This run uses the IHP SG13G2 PDK with a modified .lib file. The gates' delay, capacitance and power values were changed, so the results differ from those of the original IHP SG13G2. The other PDK files (.lef, .gds, wire RC) are unchanged.

### src/rtl/cpu_types_pkg.sv
// Shared types for the pipeline control slice: register-select type and
// the hazard controller state encoding.
package cpu_types_pkg;

  localparam int unsigned REGBITS_W = 5;

  typedef logic [REGBITS_W-1:0] regbits_t;

  typedef enum logic [1:0] {
    RUN,
    BUBBLE,
    REDIRECT,
    HALTED
  } hazard_state_t;

endpackage

### src/rtl/hazard_stat_ctr.sv
// Saturating event counter used for hazard statistics; clears on RST and
// holds at all-ones once reached.
module hazard_stat_ctr #(
  parameter int unsigned W = 32
) (
  input  logic         CLK,
  input  logic         RST,
  input  logic         inc,
  output logic [W-1:0] cnt
);

  logic [W-1:0] cnt_q, cnt_d;

  always_comb begin
    cnt_d = cnt_q;
    if (inc && (cnt_q != '1)) cnt_d = cnt_q + 1'b1;
  end

  always_ff @(posedge CLK) begin
    if (RST) cnt_q <= '0;
    else     cnt_q <= cnt_d;
  end

  assign cnt = cnt_q;

endmodule

### src/rtl/pipeline_hazard_ctrl.sv
// Stall/flush controller for the 5-stage pipeline (load-use, D-miss freeze,
// EX redirect squash, HALT). Define HAZARD_STATS_EN to add statistic counters.
module pipeline_hazard_ctrl
  import cpu_types_pkg::*;
#(
  parameter int unsigned LOADUSE_BUBBLES = 1,
  parameter int unsigned REG_W           = 5,
  parameter int unsigned STAT_W          = 32
) (
  input  logic             CLK,
  input  logic             RST,
  input  logic             ihit,
  input  logic             dhit,
  input  logic [REG_W-1:0] ifid_rs,
  input  logic [REG_W-1:0] ifid_rt,
  input  logic             ifid_uses_rt,
  input  logic             idex_dREN,
  input  logic [REG_W-1:0] idex_wsel,
  input  logic             ex_redirect,
  input  logic             exmem_dREN,
  input  logic             exmem_dWEN,
  input  logic             memwb_halt,
  output logic             pc_en,
  output logic             ifid_en,
  output logic             ifid_flush,
  output logic             idex_en,
  output logic             idex_flush,
  output logic             exmem_en,
  output logic             memwb_en,
  output logic             halted
`ifdef HAZARD_STATS_EN
  ,
  output logic [STAT_W-1:0] stat_stall_cyc,
  output logic [STAT_W-1:0] stat_flush_cnt
`endif
);

  if (LOADUSE_BUBBLES < 1 || LOADUSE_BUBBLES > 3 || STAT_W < 1) begin : g_bad_cfg
    $error("pipeline_hazard_ctrl: unsupported parameter set");
  end

  hazard_state_t state_q, state_d;
  logic [1:0]    bub_q, bub_d;

  logic mem_stall, advance, loaduse;

  assign mem_stall = (exmem_dREN | exmem_dWEN) & ~dhit;
  assign advance   = ihit & ~mem_stall;
  assign loaduse   = idex_dREN & (idex_wsel != '0) &
                     ((idex_wsel == ifid_rs) | (ifid_uses_rt & (idex_wsel == ifid_rt)));

  always_comb begin
    state_d    = state_q;
    bub_d      = bub_q;
    pc_en      = 1'b0;
    ifid_en    = 1'b0;
    ifid_flush = 1'b0;
    idex_en    = 1'b0;
    idex_flush = 1'b0;
    exmem_en   = 1'b0;
    memwb_en   = 1'b0;
    halted     = 1'b0;
    if (RST) begin
      state_d = RUN;
      bub_d   = '0;
    end else if (state_q == HALTED || memwb_halt) begin
      state_d = HALTED;
      halted  = 1'b1;
    end else if (mem_stall) begin
      // Full freeze: state and bubble count held so nothing pending is lost.
    end else if (!advance) begin
      exmem_en   = 1'b1;
      memwb_en   = 1'b1;
      idex_flush = 1'b1;
      if (ex_redirect) begin
        state_d = REDIRECT;
        bub_d   = '0;
      end
    end else if (ex_redirect || state_q == REDIRECT) begin
      pc_en      = 1'b1;
      ifid_flush = 1'b1;
      idex_flush = 1'b1;
      exmem_en   = 1'b1;
      memwb_en   = 1'b1;
      state_d    = RUN;
      bub_d      = '0;
    end else if (state_q == BUBBLE || loaduse) begin
      exmem_en   = 1'b1;
      memwb_en   = 1'b1;
      idex_flush = 1'b1;
      if (state_q == BUBBLE) begin
        bub_d = 2'(bub_q - 2'd1);
        if (bub_q == 2'd1) state_d = RUN;
      end else if (LOADUSE_BUBBLES > 1) begin
        state_d = BUBBLE;
        bub_d   = 2'(LOADUSE_BUBBLES - 1);
      end
    end else begin
      pc_en    = 1'b1;
      ifid_en  = 1'b1;
      idex_en  = 1'b1;
      exmem_en = 1'b1;
      memwb_en = 1'b1;
    end
  end

  always_ff @(posedge CLK) begin
    state_q <= state_d;
    bub_q   <= bub_d;
  end

`ifdef HAZARD_STATS_EN
  logic stall_inc, redirect_fire;

  assign stall_inc     = ~pc_en & ~halted;
  // Only a redirect fire raises pc_en together with ifid_flush.
  assign redirect_fire = pc_en & ifid_flush;

  hazard_stat_ctr #(.W(STAT_W)) u_stall_ctr (
    .CLK (CLK),
    .RST (RST),
    .inc (stall_inc),
    .cnt (stat_stall_cyc)
  );

  hazard_stat_ctr #(.W(STAT_W)) u_flush_ctr (
    .CLK (CLK),
    .RST (RST),
    .inc (redirect_fire),
    .cnt (stat_flush_cnt)
  );
`endif

endmodule
### config.mk
export PLATFORM = ihp-sg13g2
export DESIGN_NAME = pipeline_hazard_ctrl
export DESIGN_NICKNAME = d
export VERILOG_FILES = /design/src/rtl/cpu_types_pkg.sv /design/src/rtl/hazard_stat_ctr.sv /design/src/rtl/pipeline_hazard_ctrl.sv
export SDC_FILE = /design/constraint.sdc
export NUM_CORES = 1
export LEC_CHECK = 0
export ABC_AREA = 1
export BUFFER_PORTS_ARGS = -buffer_cell sg13g2_buf_4
export CAP_MARGIN = 10
export CORE_AREA = 25 25 88 91
export CTS_CLUSTER_DIAMETER = 80
export DETAILED_ROUTE_END_ITERATION = 7
export DIE_AREA = 0 0 113 116
export LIB_FILES = /design/modified/sg13g2_stdcell_typ_1p20V_25C.lib
export SKIP_LAST_GASP = 1
export SLEW_MARGIN = 20
export SYNTH_ARGS = -nofsm -noshare
export SYNTH_HDL_FRONTEND = slang
export SYNTH_SLANG_ARGS = --single-unit
### constraint.sdc
create_clock -name CLK -period 0.9 [get_ports CLK]
set_input_delay 0.135 -clock CLK [delete_from_list [all_inputs] [get_ports CLK]]
set_output_delay 0.135 -clock CLK [all_outputs]
set_load 0.03 [all_outputs]
### ihp-sg13g2_excerpts/config.mk
# From ihp-sg13g2/config.mk (excerpt)
# The design's config.mk overrides what is set with ?=.
export DONT_USE_CELLS += \
sg13g2_lgcp_1 \
sg13g2_sighold \
sg13g2_slgcp_1 \
sg13g2_dfrbp_2
export CORE_MARGIN ?= 17.5
export PLACE_DENSITY ?= 0.65
export MIN_ROUTING_LAYER    ?= Metal2
export MAX_ROUTING_LAYER    ?= Metal5
### ihp-sg13g2_excerpts/tech.lef
# From ihp-sg13g2/lef/sg13g2_tech.lef (excerpt)
LAYER Metal2
  TYPE ROUTING ;
  DIRECTION VERTICAL ;
  PITCH 0.48 ;
  WIDTH 0.20 ;
END Metal2
LAYER Metal3
  TYPE ROUTING ;
  DIRECTION HORIZONTAL ;
  PITCH 0.42 ;
  WIDTH 0.20 ;
END Metal3
LAYER Metal4
  TYPE ROUTING ;
  DIRECTION VERTICAL ;
  PITCH 0.48 ;
  WIDTH 0.20 ;
END Metal4
LAYER Metal5
  TYPE ROUTING ;
  DIRECTION HORIZONTAL ;
  PITCH 0.42 ;
  WIDTH 0.20 ;
END Metal5
# From ihp-sg13g2/lef/sg13g2_stdcell.lef (excerpt)
SITE CoreSite
  CLASS CORE ;
  SIZE 0.48 BY 3.78 ;
END CoreSite
### ihp-sg13g2_excerpts/setRC.tcl
# From ihp-sg13g2/setRC.tcl (excerpt)
# Resistance in kohm and capacitance in pF, per um of wire. Final timing uses extracted values instead.
set_layer_rc -layer Metal2 -resistance 2.53519E-03 -capacitance 1.69121E-04
set_layer_rc -layer Metal3 -resistance 1.54329E-03 -capacitance 1.82832E-04
set_layer_rc -layer Metal4 -resistance 6.31424E-04 -capacitance 1.66454E-04
set_layer_rc -layer Metal5 -resistance 6.84051E-04 -capacitance 8.57431E-05
set_wire_rc -signal -resistance 2.07259E-03 -capacitance 1.73072E-04
set_wire_rc -clock -resistance 2.48603E-03 -capacitance 1.44812E-04
### ihp-sg13g2_excerpts/modified/cells.lib
/* modified .lib (not the original values) */
/* Excerpt of the modified library that the flow read. Cells: for some kinds of gate, the type with
   the most instances after synthesis of the first run. It also covers part of the worst setup path
   after synthesis of the first run. Some of that path's arcs have their delay table, with only the
   index points near the path's slews and loads. Further tables are examples, with their first few
   index points only. Everything else is left out. */
/* /design/modified/sg13g2_stdcell_typ_1p20V_25C.lib (modified) */
library (sg13g2_stdcell_typ_1p20V_25C) {
  delay_model : table_lookup;
  capacitive_load_unit (1,pf);
  leakage_power_unit : "1pW";
  time_unit : "1ns";
  voltage_unit : "1V";
  nom_voltage : 1.2;
  power_lut_template (POWER_7x7ds1) {
    variable_1 : input_transition_time;
    variable_2 : total_output_net_capacitance;
  }
  lu_table_template (TIMING_DELAY_7x7ds1) {
    variable_1 : input_net_transition;
    variable_2 : total_output_net_capacitance;
  }
  power_lut_template (passive_POWER_7x1ds1) {
    variable_1 : input_transition_time;
  }
  cell (sg13g2_a21oi_1) {
    area : 9.072;
    cell_leakage_power : 77.8444;
    pin (Y) {
      direction : "output";
      function : "!((A1*A2)+B1)";
      max_capacitance : 0.3;
      timing () {
        related_pin : "A1";
        timing_sense : negative_unate;
        timing_type : combinational;
        cell_rise (TIMING_DELAY_7x7ds1) {
          index_1 ("0.0186, 0.0966");
          index_2 ("0.001, 0.0234");
          values ( \
            "0.0394046, 0.150111", \
            "0.0610242, 0.177376" \
          );
        }
      }
    }
    pin (A1) {
      direction : "input";
      capacitance : 0.0037674;
    }
    pin (A2) {
      direction : "input";
      capacitance : 0.00381186;
    }
    pin (B1) {
      direction : "input";
      capacitance : 0.00359786;
    }
  }
  cell (sg13g2_buf_1) {
    area : 7.2576;
    cell_leakage_power : 57.3648;
    pin (X) {
      direction : "output";
      function : "A";
      max_capacitance : 0.3;
      timing () {
        related_pin : "A";
        timing_sense : positive_unate;
        timing_type : combinational;
        cell_rise (TIMING_DELAY_7x7ds1) {
          index_1 ("0.3294, 0.6408, 1.263");
          index_2 ("0.001, 0.0234, 0.039");
          values ( \
            "0.120946, 0.184461, 0.224029", \
            "0.156571, 0.226597, 0.265826", \
            "0.204533, 0.286807, 0.325965" \
          );
        }
      }
    }
    pin (A) {
      direction : "input";
      capacitance : 0.00226339;
    }
  }
  cell (sg13g2_dfrbpq_1) {
    area : 48.9888;
    cell_leakage_power : 265.468;
    pin (Q) {
      direction : "output";
      function : "IQ";
      max_capacitance : 0.3;
      timing () {
        related_pin : "CLK";
        timing_sense : non_unate;
        timing_type : rising_edge;
        cell_fall (TIMING_DELAY_7x7ds1) {
          index_1 ("0.0186, 0.0966");
          index_2 ("0.001, 0.0234");
          values ( \
            "0.126514, 0.171477", \
            "0.157353, 0.202419" \
          );
        }
      }
    }
    pin (CLK) {
      direction : "input";
      capacitance : 0.0034621;
      internal_power () {
        rise_power (passive_POWER_7x1ds1) {
          index_1 ("0.0186, 0.0966");
          values ( \
            "0.00662808, 0.0063963" \
          );
        }
      }
    }
    pin (D) {
      direction : "input";
      capacitance : 0.00177452;
    }
    pin (RESET_B) {
      direction : "input";
      capacitance : 0.00635832;
    }
    ff (IQ,IQN) {
      clear : "RESET_B'";
      clocked_on : "CLK";
      next_state : "D";
    }
  }
  cell (sg13g2_inv_1) {
    area : 5.4432;
    cell_leakage_power : 43.4722;
    pin (Y) {
      direction : "output";
      function : "!(A)";
      max_capacitance : 0.3;
      timing () {
        related_pin : "A";
        timing_sense : negative_unate;
        timing_type : combinational;
        cell_fall (TIMING_DELAY_7x7ds1) {
          index_1 ("0.0186, 0.0966, 0.174");
          index_2 ("0.001, 0.0234");
          values ( \
            "0.0163047, 0.0591615", \
            "0.032541, 0.096637", \
            "0.0413336, 0.124554" \
          );
        }
      }
    }
    pin (A) {
      direction : "input";
      capacitance : 0.00338359;
    }
  }
  cell (sg13g2_nand2_1) {
    area : 7.2576;
    cell_leakage_power : 36.5605;
    pin (Y) {
      direction : "output";
      function : "!(A*B)";
      max_capacitance : 0.3;
      timing () {
        related_pin : "A";
        timing_sense : negative_unate;
        timing_type : combinational;
        cell_rise (TIMING_DELAY_7x7ds1) {
          index_1 ("0.0186, 0.0966, 0.174");
          index_2 ("0.001, 0.0234");
          values ( \
            "0.025217, 0.0964149", \
            "0.0485132, 0.143759", \
            "0.060139, 0.181272" \
          );
        }
      }
    }
    pin (A) {
      direction : "input";
      capacitance : 0.00369399;
    }
    pin (B) {
      direction : "input";
      capacitance : 0.00381199;
    }
  }
  cell (sg13g2_nor2_1) {
    area : 7.2576;
    cell_leakage_power : 34.8279;
    pin (Y) {
      direction : "output";
      function : "!(A+B)";
      max_capacitance : 0.3;
      timing () {
        related_pin : "B";
        timing_sense : negative_unate;
        timing_type : combinational;
        cell_rise (TIMING_DELAY_7x7ds1) {
          index_1 ("0.0186, 0.0966, 0.174");
          index_2 ("0.001, 0.0234");
          values ( \
            "0.0311905, 0.147738", \
            "0.0513201, 0.178805", \
            "0.0621933, 0.208075" \
          );
        }
      }
      internal_power () {
        related_pin : "B";
        rise_power (POWER_7x7ds1) {
          index_1 ("0.0186, 0.0966");
          index_2 ("0.001, 0.0234, 0.039");
          values ( \
            "0.00118087, 0.00140174, 0.00140306", \
            "0.00113677, 0.00126783, 0.00128661" \
          );
        }
      }
    }
    pin (A) {
      direction : "input";
      capacitance : 0.00285824;
    }
    pin (B) {
      direction : "input";
      capacitance : 0.00274392;
    }
  }
  cell (sg13g2_tiehi) {
    area : 7.2576;
    cell_leakage_power : 40.6463;
    pin (L_HI) {
      direction : "output";
      function : "1";
    }
  }
  cell (sg13g2_xnor2_1) {
    area : 14.5152;
    cell_leakage_power : 77.9068;
    pin (Y) {
      direction : "output";
      function : "!(A^B)";
      max_capacitance : 0.3;
      timing () {
        related_pin : "A";
        timing_sense : non_unate;
        timing_type : combinational;
        cell_rise (TIMING_DELAY_7x7ds1) {
          index_1 ("0.0186, 0.0966");
          index_2 ("0.001, 0.0234");
          values ( \
            "0.0391652, 0.134219", \
            "0.0589952, 0.15738" \
          );
        }
      }
      internal_power () {
        related_pin : "B";
        rise_power (POWER_7x7ds1) {
          index_1 ("0.0186, 0.0966");
          index_2 ("0.001, 0.0234, 0.039");
          values ( \
            "0.00684101, 0.00681258, 0.00665737", \
            "0.00655102, 0.0066866, 0.00665366" \
          );
        }
      }
    }
    pin (A) {
      direction : "input";
      capacitance : 0.00573423;
    }
    pin (B) {
      direction : "input";
      capacitance : 0.00519008;
    }
  }
}
Results with the modified .lib:
== Word-level counts from Yosys, hierarchy flattened ==
Index checks and enable logic that the tools add are counted.
Operators by class
  add/sub/neg operators: 1
  $mul: 0
  div/mod/pow operators: 0
  order comparisons: 0
  equal/unequal tests: 12
  shifts and indexed selects: 0
  multiplexer cells: 40
  bitwise gates (word level): 10
  reductions and logical operators: 8
Operator list (count)
  $mux W1: 27
  $mux W2: 13
  $ne A4 B1 Y1 const B: 3
  $eq A5 B5 Y1: 2
  $reduce_and A5 Y1: 2
  $ne A3 B1 Y1 const B: 2
  $and A1 B1 Y1: 5
  $reduce_bool A5 Y1: 1
  $eq A2 B1 Y1 const B: 2
  $eq A2 B2 Y1 const B: 2
  $logic_or A1 B1 Y1: 3
  $not A1 Y1: 3
  $reduce_bool A3 Y1: 1
  $ne A2 B1 Y1 const B: 1
  $or A1 B1 Y1: 2
  $reduce_bool A2 Y1: 1
  $sub A2 B1 Y2 const B: 1
Storage, ports and cells
  flip-flop bits (word level): 4
  bits in latches: 0
  RAM bits: 0
  ROM bits: 0
  input port bits: 25
  output and inout port bits: 8
  word-level logic and storage cells: 73
  memories kept: 0

== Logic depth before layout (Yosys ltp) ==
Gate-level depths: netlist of the first run.
  depth after elaboration: 11
  depth in mapped cells: 10
  gate-level depth less buffers: 10

== Worst setup path before layout of the first run ==
OpenSTA, ideal clock, no wires.
  path type: register -> output
  from: register state_q[1]
  to: output ifid_en
  arrival: 1.057 ns
  data required time: 0.765 ns
  setup slack: -0.292 ns
  cell stages (with the launch flop): 7
  path buffers: 1
  path through: dfrbpq_1 -> a21oi_1 -> inv_1 -> nor2_1 -> inv_1 -> nor4_1 -> buf_1
Between the ends
  word-level cells in the longest chain between the ends: 8
  elaborated cells on any way between the ends: 12
  those cells by class: eq/ne: 3; mux: 6; reduce/logical: 3
Ends and longest elaborated chain
  start: declaration: RTL line pipeline_hazard_ctrl.sv:42  | hazard_state_t state_q, state_d;
  start signal: assignment: RTL line pipeline_hazard_ctrl.sv:108  | state_q <= state_d;
  $eq A2 B1 Y1: RTL line pipeline_hazard_ctrl.sv:87  | end else if (state_q == BUBBLE || loaduse) begin
  $logic_or A1 B1 Y1: RTL line pipeline_hazard_ctrl.sv:87
  $mux W1 (4 in a row)
  $mux W1 (*) (2 in a row)
  end: declaration: RTL line pipeline_hazard_ctrl.sv:24  | output logic ifid_en,
Every way passes the cells marked *; elsewhere a longest branch is shown, timed or not.

== Worst setup path in the final report of the first run ==
  from: register state_q[0]
  to: output idex_flush
Between the ends
  word-level cells in the longest chain between the ends: 8
  elaborated cells on any way between the ends: 12
  those cells by class: eq/ne: 3; mux: 6; reduce/logical: 3
Ends and longest elaborated chain
  $eq A2 B1 Y1: RTL line pipeline_hazard_ctrl.sv:87
  $logic_or A1 B1 Y1: RTL line pipeline_hazard_ctrl.sv:87
  $mux W1: RTL line pipeline_hazard_ctrl.sv:87
  $mux W1: RTL line pipeline_hazard_ctrl.sv:79  | end else if (ex_redirect || state_q == REDIRECT) begin
  $mux W1: RTL line pipeline_hazard_ctrl.sv:71  | end else if (!advance) begin
  $mux W1: RTL line pipeline_hazard_ctrl.sv:69  | end else if (mem_stall) begin
  $mux W1 (*): RTL line pipeline_hazard_ctrl.sv:66  | end else if (state_q == HALTED || memwb_halt) begin
  $mux W1 (*): RTL line pipeline_hazard_ctrl.sv:63  | if (RST) begin
  end: declaration: RTL line pipeline_hazard_ctrl.sv:27  | output logic idex_flush,
Marks and branches as above.

== The excerpt's cells in the synthesized netlist of the first run ==
Cells by type
  nor2_1: count 15, total area 108.9 um2
  inv_1: count 15, total area 81.6 um2
  xnor2_1: count 6, total area 87.1 um2
  a21oi_1: count 6, total area 54.4 um2
  nand2_1: count 5, total area 36.3 um2
  dfrbpq_1: count 4, total area 196.0 um2
  buf_1: count 2, total area 14.5 um2
  tiehi: count 1, total area 7.3 um2
  other types (9): count 32, total area 326.6 um2
  total: count 86, total area 912.6 um2

== Cell delays on the worst setup path before layout of the first run ==
OpenSTA, ideal clock, no wires.
Start of the path
  path type: register -> output
  clock arrival at the launching flip-flop: 0.0000 ns
Arcs
  dfrbpq_1: arc CLK->Q, edge in and out rise->fall, slew at the input 0.0000 ns, fanout 5, load 0.0228 pF, arc delay 0.1630 ns
  a21oi_1: arc A1->Y, edge in and out fall->rise, slew at the input 0.0632 ns, fanout 3, load 0.0103 pF, arc delay 0.0990 ns
  inv_1: arc A->Y, edge in and out rise->fall, slew at the input 0.0942 ns, fanout 2, load 0.0055 pF, arc delay 0.0449 ns
  nor2_1: arc B->Y, edge in and out fall->rise, slew at the input 0.0308 ns, fanout 1, load 0.0034 pF, arc delay 0.0472 ns
  inv_1: arc A->Y, edge in and out rise->fall, slew at the input 0.0434 ns, fanout 4, load 0.0108 pF, arc delay 0.0433 ns
  nor4_1: arc A->Y, edge in and out fall->rise, slew at the input 0.0356 ns, fanout 2, load 0.0323 pF, arc delay 0.4337 ns
  buf_1: arc A->X, edge in and out rise->rise, slew at the input 0.5145 ns, fanout 1, load 0.0300 pF, arc delay 0.2262 ns
At the end point
  arrival: 1.0572 ns
  data required time: 0.7650 ns
  setup slack: -0.2922 ns

Results with the modified .lib:
==> results of run 1 <==
worst max-delay path, delay by kind of cell, from the launching register on:
kind	cells	cell delay [ns]
AOI/OAI and AO/OA	1	0.07
buffers and inverters	3	0.18
DFF	1	0.17
and+or+nand+nor	3	0.24
Yosys cell counts:
master	count	area [sq um]
dfrbpq_1	4	196.0
tiehi	1	7.258
nand2_1	5	36.29
xnor2_1	6	87.09
nor4_1	2	21.77
nor3_1	8	72.58
nand2_2	1	10.89
nor2_2	5	54.43
a21oi_2	2	29.03
inv_1	15	81.65
nor2_1	15	108.9
buf_1	2	14.52
nor2b_1	10	90.72
nand3_1	1	9.072
xor2_1	2	29.03
a21oi_1	6	54.43
nand2b_1	1	9.072
worst min-delay path by stage:
| stage | start | endpoint | slack, ns |
|---|---|---|---|
| global route | RST | bub_q[0] | 0.16 |
| global placement | bub_q[0] | bub_q[0] | 0.25 |
| CTS | RST | bub_q[1] | 0.16 |
| floorplan | RST | bub_q[0] | 0.18 |
| finish | RST | bub_q[1] | 0.16 |
| detailed placement | bub_q[0] | bub_q[0] | 0.26 |
state kept, by name, indices dropped and copies added, names as in the netlist:
register and cells:
bub_q 2, state_q 2
layer usage:
layer	up-vias	GRT usage (%)	part of all wire, %
Metal1	367	-	-
Metal2	282	7.208	51
Metal3	8	5.235	49
Metal4	0	0	0.54
Metal5	-	0	0
where the power goes:
group          switching [mW]  internal (mW)
Clock                  0.0468         0.0345
Sequential             0.0108          0.157
Combinational           0.125         0.0880
cell type report:
class                           count  area [sq um]  area share [%]
Clock buffer                        3         27.22           1.597
Inverter                           15         101.6           5.964
Multi-Input combinational cell     64         694.9           40.79
Sequential cell                     4         199.6           11.71
Tie cell                            4         29.03           1.704
Timing Repair Buffer               47         651.4           38.23
cell families after synthesis:
group | count (synthesis) | synth area share (%)
AND/OR/NAND/NOR | 48 | 45.33
buffers and inverters | 17 | 10.54
AO/OA/AOI/OAI | 8 | 9.145
XOR/XNOR | 8 | 12.72
flip-flops | 4 | 21.47
other | 1 | 0.7952
what timing repair did:
item,in CTS,in global routing
gates resized for setup,19,11
setup buffers,8,2
pin swaps,9,5
hold buffers,0,0
endpoints found under the setup margin,7,9
stage by stage:
step	setup TNS, ns	instance area, sq um	util (%)
6_report	-0.1043	1704	42.49
3_3_place_gp	-0.1789	1441	35.93
2_1_floorplan	-0.1230	956.2	-
3_5_place_dp	-0.2112	1441	35.93
4_1_cts	-0.06972	1604	40.00
5_1_grt	-0.7076	1704	42.49
==> results_dict.tcl, run 1 <==
set metrics [dict create \
    pre_cts_ws_ns -0.08418 \
    rsz0062_at_grt "true" \
    ant_nets 0 \
    cp.arrival_ns 0.79 \
    r2r_slack_ns 0.02 \
    whs_ns 0.1599 \
    crit_fanout 3 \
    start_kind "flop" \
    crit_chain "inv_4, a21oi_2, nand2_2, buf_1, nor3_1, nor2b_2, buf_8" \
    max_stage_delay_ns 0.17 \
    fin_ws_ns -0.02708 \
    r2r-start "state_q[0]" \
    cts_made_buffers 3 \
    cts-root-buf "buf_2" \
    min_path_type "input pin to flop" \
    grt_pass1_vias 645 \
    die_h_um 116 \
    io_pins 33 \
    p_leak_nw 104.9 \
    netlist_instances 86 \
    core_area_sq_um 4010 \
    metal4WireLength_um 16 \
    area_delta_synth_final_pct 86.68 \
    relSlewSlack_pct 94.72 \
    dr_total_vias 657 \
    clkSinkCount 4 \
    die_area_sq_um 13110 \
    wl_metal2_um 1507 \
    finalWirelength_um 2983 \
    final_hold_viol_count 0 \
    grt_pass1_wl_um 4298 \
    grt_max_degree 7 \
    routabilityCongestion 0.5852 \
    crit_end "idex_flush" \
    fin_crit_sh_pct 103.0 \
    worst_pin_slew_ns 0.1324 \
    hold_depth 2 \
    slew_violations 0 \
    clock_latency_ns 0.12 \
    r2r_end "state_q[1]" \
    track_usage_pct 3.068 \
    ys_warn_count 1 \
    cts_max_path_buffers 2 \
    synth_area_sq_um 912.6 \
    wl_per_cell_um 21.77 \
    metal3WireLength_um 1459 \
    drcViolationCount 0 \
    portBuffers 32 \
    skew_ns 0.00009676 \
    drive_gt1_share_pct 48.18 \
    setup_viol_count_final 5 \
    critPathKind "flop to primary output" \
    crit_path_end_kind "primary output" \
    instances_no_fill 137 \
    mostFrequentLayoutCells "buf_4, buf_1, nor2_2" \
    crit_start "state_q[0]" \
    fin_crit_ns 0.9271 \
    n_antenna_cell 0 \
    power.density_nw_per_um2 271.2 \
    drv_fanout 0 \
    avgSynthCellArea_sq_um 10.61 \
    filler_cell_count 259 \
    crit_slowest_cell "dfrbpq_2" \
    synthDistinctLibCells 17 \
    vdd.ir_drop.worst_mv 2.109 \
    cap_violations 0 \
    total_power_mw 0.4621 \
    worstPathRequired_ns 0.76 \
    start_util_pct 22.76 \
    grt_overflow 0 \
    status "finished, violations left" \
    ys_seq_area_share_pct 21.47 \
    drt_iter0_markers 43 \
    fmax_mhz 1079 \
    cts.htree.levels 1 \
    cts_tree "built" \
    dr.pass1.iters 4 \
    r2r_cells 9 \
    viasPerCell 4.796 \
    nWellTaps 0 \
    dp_hpwl_um 2440 \
    finalNetCount 164 \
    final_common_cell "buf_4" \
    fp.dieW_um 113 \
    violations "setup timing" \
    antenna_found_initial 0 \
    clk_pin_slew_ns 0.03 \
    row_count 17 \
    placedCellCount 124 \
    ys_ff_latch 4 \
]
No activity file was read; power rests on OpenSTA's default activity.
==> run 2, diff against run 1 <==
Settings changed: CELL_PAD_IN_SITES_DETAIL_PLACEMENT set to 1, CELL_PAD_IN_SITES_GLOBAL_PLACEMENT set to 1, PLACE_DENSITY_LB_ADDON set to 0.1, RECOVER_POWER set to 100.
Results with the modified .lib:
==> results_dict.tcl, run 2 (synthesis results as in run 1) <==
set metrics [dict create \
    fin_crit_ns 0.9305 \
    start_kind "flop" \
    n_antenna_cell 0 \
    finalWirelength_um 2827 \
    drive_gt1_share_pct 53.68 \
    skew_ns 0.0007486 \
    antenna_found_initial 0 \
    rsz0062_at_grt "true" \
    drt_iter0_markers 44 \
    crit_path_end_kind "primary output" \
    p_leak_nw 95.81 \
    grt_pass1_wl_um 4399 \
    clock_latency_ns 0.12 \
    final_area_sq_um 1689 \
    dp_hpwl_um 2422 \
    grt_overflow 0 \
    grt_max_degree 7 \
    mostFrequentLayoutCells "buf_4, buf_1, nor2_2" \
    path_delay_family "simple AND/OR/NAND/NOR gates" \
    wl_per_cell_um 20.79 \
    finalNetCount 163 \
    instances_no_fill 136 \
    cts_made_buffers 3 \
    cts.htree.levels 1 \
    routabilityCongestion 0.5147 \
    p_sw_share_pct 39.77 \
    ant_nets 0 \
    clk_pin_slew_ns 0.03 \
    relSlewSlack_pct 93.80 \
    power_switching_mw 0.1837 \
    critPathKind "flop to primary output" \
    fin_crit_sh_pct 103.4 \
    crit_slowest_cell "dfrbpq_2" \
    final_hold_viol_count 0 \
    cts-root-buf "buf_2" \
    intPower_mw 0.2781 \
    die_area_sq_um 13110 \
    drv_fanout 0 \
    reg_top3 "bub_q x2, state_q x2" \
    drcViolationCount 0 \
    placedCellCount 125 \
    power.density_nw_per_um2 273.4 \
    p_comb_share_pct 46.2 \
    crit_chain "buf_8, a21oi_2, nand2_2, nor4_2, buf_4" \
    cp.arrival_ns 0.80 \
    worst_pin_slew_ns 0.1555 \
    cts_tree "built" \
    vdd.ir_drop.worst_mv 2.644 \
    portBuffers 32 \
    setup_tns_ns -0.07600 \
    fp.dieW_um 113 \
    hold_buffers 0 \
    cp_num_buf_inv 2 \
    placed_area_sq_um 1448 \
    crit_fanout 3 \
    pre_cts_ws_ns -0.06641 \
    clkSinkCount 4 \
    clkPwrFrac_pct 17.8 \
    core_area_sq_um 4010 \
    violations "setup timing" \
    die_h_um 116 \
    dr_total_vias 612 \
    setup_viol_count_final 4 \
    seq_power_share_pct 36.1 \
    nWellTaps 0 \
    cts_max_path_buffers 2 \
    fin_ws_ns -0.03047 \
    viasPerCell 4.500 \
    track_usage_pct 3.006 \
    final_common_cell "buf_4" \
    cap_violations 0 \
    start_util_pct 22.76 \
    grt_pass1_vias 686 \
    utilization_pct 42.13 \
    max_stage_delay_ns 0.16 \
    dr.pass1.iters 4 \
    worstPathRequired_ns 0.76 \
    row_count 17 \
    status "finished, violations left" \
    io_pins 33 \
    area_delta_synth_final_pct 85.09 \
    min_path_type "input pin to flop" \
    fmax_mhz 1075 \
    slew_violations 0 \
]
[run 2: worst register-to-register path, delay by kind of cell (launching register included)]
kind	cells	stage delay, ns
simple gates	4	0.34
buf+inv	2	0.15
flops	1	0.16
compound gates	2	0.11
[run 2: power groups by stage]
stage | clock network (mW) | registers (mW) | logic, mW
after floorplan | 0 | 0.165 | 0.0992
after global placement | 0 | 0.167 | 0.175
after detailed placement | 0 | 0.167 | 0.177
after CTS | 0.0836 | 0.168 | 0.196
after global routing | 0.0896 | 0.168 | 0.242
final | 0.0820 | 0.167 | 0.213
[run 2: repair_timing]
action                                  4_1_cts  5_1_grt
gates cloned                                  0        0
endpoints found under the setup margin        7       10
setup buffers                                 6        4
hold endpoints to repair                      0        0
resized for setup                            19       13
pin swaps                                     7        3
[run 2: per-layer routing]
metal,part of all wire (%),routed length (um),vias up,global-route usage [%]
Metal5,0,0,-,0
Metal4,0.14,4,0,0
Metal1,-,-,361,-
Metal2,62,1741,249,8.158
Metal3,38,1081,2,4.255
[run 2: final cells by class]
type                            instances  area, sq um
Fill cell                             308         2321
Timing Repair Buffer                   46        613.3
Multi-Input combinational cell         64        729.4
Inverter                               15        90.72
Clock buffer                            3        27.22
Sequential cell                         4        199.6
Tie cell                                4        29.03
[run 2: through the flow]
stage	total power [mW]	hold slack (ns)
CTS	0.4469	0.1570
finish	0.4619	0.1582
detailed placement	0.3438	0.2578
global route	0.4993	0.1586
global placement	0.3418	0.2517
floorplan	0.2641	0.1848
[run 2: worst paths after layout]
| kind | from | endpoint | slack, ns | cells past startpoint |
|---|---|---|---|---|
| worst max-delay path | state_q[1] | ifid_en | -0.03 | 5 |
| worst min-delay path | RST | bub_q[1] | 0.16 | 2 |
| worst max register to register | state_q[1] | state_q[1] | 0.03 | 8 |
| worst min register to register | bub_q[0] | bub_q[0] | 0.26 | 2 |
==> run 3, diff against run 2 <==
Settings changed: CAP_MARGIN 10 to 20, CTS_BUF_LIST set to sg13g2_buf_4, GPL_TIMING_DRIVEN set to 0.
Results with the modified .lib:
==> results_dict.tcl, run 3 (synthesis results as in run 1) <==
set metrics [dict create \
    nWellTaps 0 \
    finalWirelength_um 2735 \
    clk_pin_slew_ns 0.02 \
    final_area_sq_um 1600 \
    die_area_sq_um 13110 \
    mostFrequentLayoutCells "buf_4, inv_1, nor2_1" \
    status "finished, violations left" \
    io_pins 33 \
    portBuffers 32 \
    vdd.ir_drop.worst_mv 1.845 \
    ant_nets 0 \
    cap_violations 0 \
    instances_no_fill 133 \
    drcViolationCount 0 \
    critPathKind "flop to primary output" \
    drive_gt1_share_pct 45.86 \
    placedCellCount 121 \
    min_from "RST" \
    start_kind "flop" \
    fmax_mhz 1047 \
    fin_crit_ns 0.9552 \
    violations "setup timing" \
    cp.arrival_ns 0.82 \
    worstPathRequired_ns 0.76 \
    power.density_nw_per_um2 294.8 \
    dp_hpwl_um 2400 \
    relSlewSlack_pct 94.88 \
    cts.htree.levels 1 \
    cts_made_buffers 3 \
    viasPerCell 4.511 \
    fp.dieW_um 113 \
    rsz0062_at_grt "true" \
    antenna_found_initial 0 \
    n_antenna_cell 0 \
    pre_cts_ws_ns -0.07831 \
    routabilityCongestion 0.5148 \
    cts_tree "built" \
    crit_path_end_kind "primary output" \
    cts-root-buf "buf_4" \
    drv_fanout 0 \
    grt_pass1_vias 692 \
    row_count 17 \
    crit_start "state_q[0]" \
    placed_area_sq_um 1421 \
    dr_total_vias 600 \
    drt_iter0_markers 6 \
    grt_overflow 0 \
    dr.pass1.iters 3 \
    grt_pass1_wl_um 4262 \
    worst_pin_slew_ns 0.1283 \
    reg_top3 "bub_q x2, state_q x2" \
    finalNetCount 160 \
    whs_ns 0.1463 \
    track_usage_pct 2.998 \
    slew_violations 0 \
    core_area_sq_um 4010 \
    fin_crit_sh_pct 106.1 \
    clkSinkCount 4 \
    start_util_pct 22.76 \
    cts_max_path_buffers 2 \
    total_power_mw 0.4717 \
    crit_fanout 3 \
    final_hold_viol_count 0 \
    skew_ns 0.0003622 \
    fin_ws_ns -0.05524 \
    p_leak_nw 99.48 \
    clock_latency_ns 0.14 \
    final_common_cell "buf_4" \
    wl_per_cell_um 20.56 \
    area_delta_synth_final_pct 75.35 \
    grt_max_degree 7 \
    min_path_type "input pin to flop" \
    die_h_um 116 \
    setup_viol_count_final 5 \
    r2r-start "state_q[0]" \
]
## run 3: report_power, final
group,switching (mW),internal [mW]
Sequential,0.0104,0.157
Clock,0.0480,0.0641
Combinational,0.115,0.0772
Total,0.173,0.298
## run 3: path summary, 6_finish.rpt
kind	end	slack [ns]	cells past startpoint
max reg2reg	bub_q[1]	0.08	7
max	ifid_en	-0.06	7
min	bub_q[0]	0.15	2
min reg2reg	bub_q[0]	0.26	2
## run 3: cell type report
type / count / area [sq um]
Fill cell: 318 / 2410
Multi-Input combinational cell: 64 / 676.8
Timing Repair Buffer: 41 / 547.9
Sequential cell: 4 / 199.6
Inverter: 15 / 87.09
Clock buffer: 3 / 43.55
Tie cell: 4 / 29.03
Buffer: 2 / 16.33
## run 3: per-stage QoR
step                      TNS, ns  utilization (%)
after floorplan           -0.1230                -
after global placement    -0.2047            35.43
after detailed placement  -0.2272            35.43
after CTS                 -0.1951            39.37
after global routing      -0.5550            39.91
final                     -0.1452            39.91
## run 3: what timing repair did
| action | CTS | global route |
|---|---|---|
| pin swaps | 3 | 3 |
| hold buffers | 0 | 0 |
| endpoints found under the hold margin | 0 | 0 |
| setup endpoints to repair | 7 | 8 |
| gates resized for setup | 14 | 2 |
| setup buffers | 7 | 2 |
## run 3: layer usage
layer / up-vias / global-route usage (%) / wire length (um)
Metal5: - / 0 / 0
Metal4: 0 / 0 / 0
Metal3: 0 / 4.395 / 1080
Metal2: 238 / 7.947 / 1654
Metal1: 362 / - / -
## run 3: worst max-delay path, stage by stage, from the launching register on
cell      delay [ns]
dfrbpq_2        0.16
a21oi_2         0.08
inv_2           0.04
nor2_2          0.05
inv_2           0.03
nor4_2          0.15
buf_2           0.11
buf_8           0.07
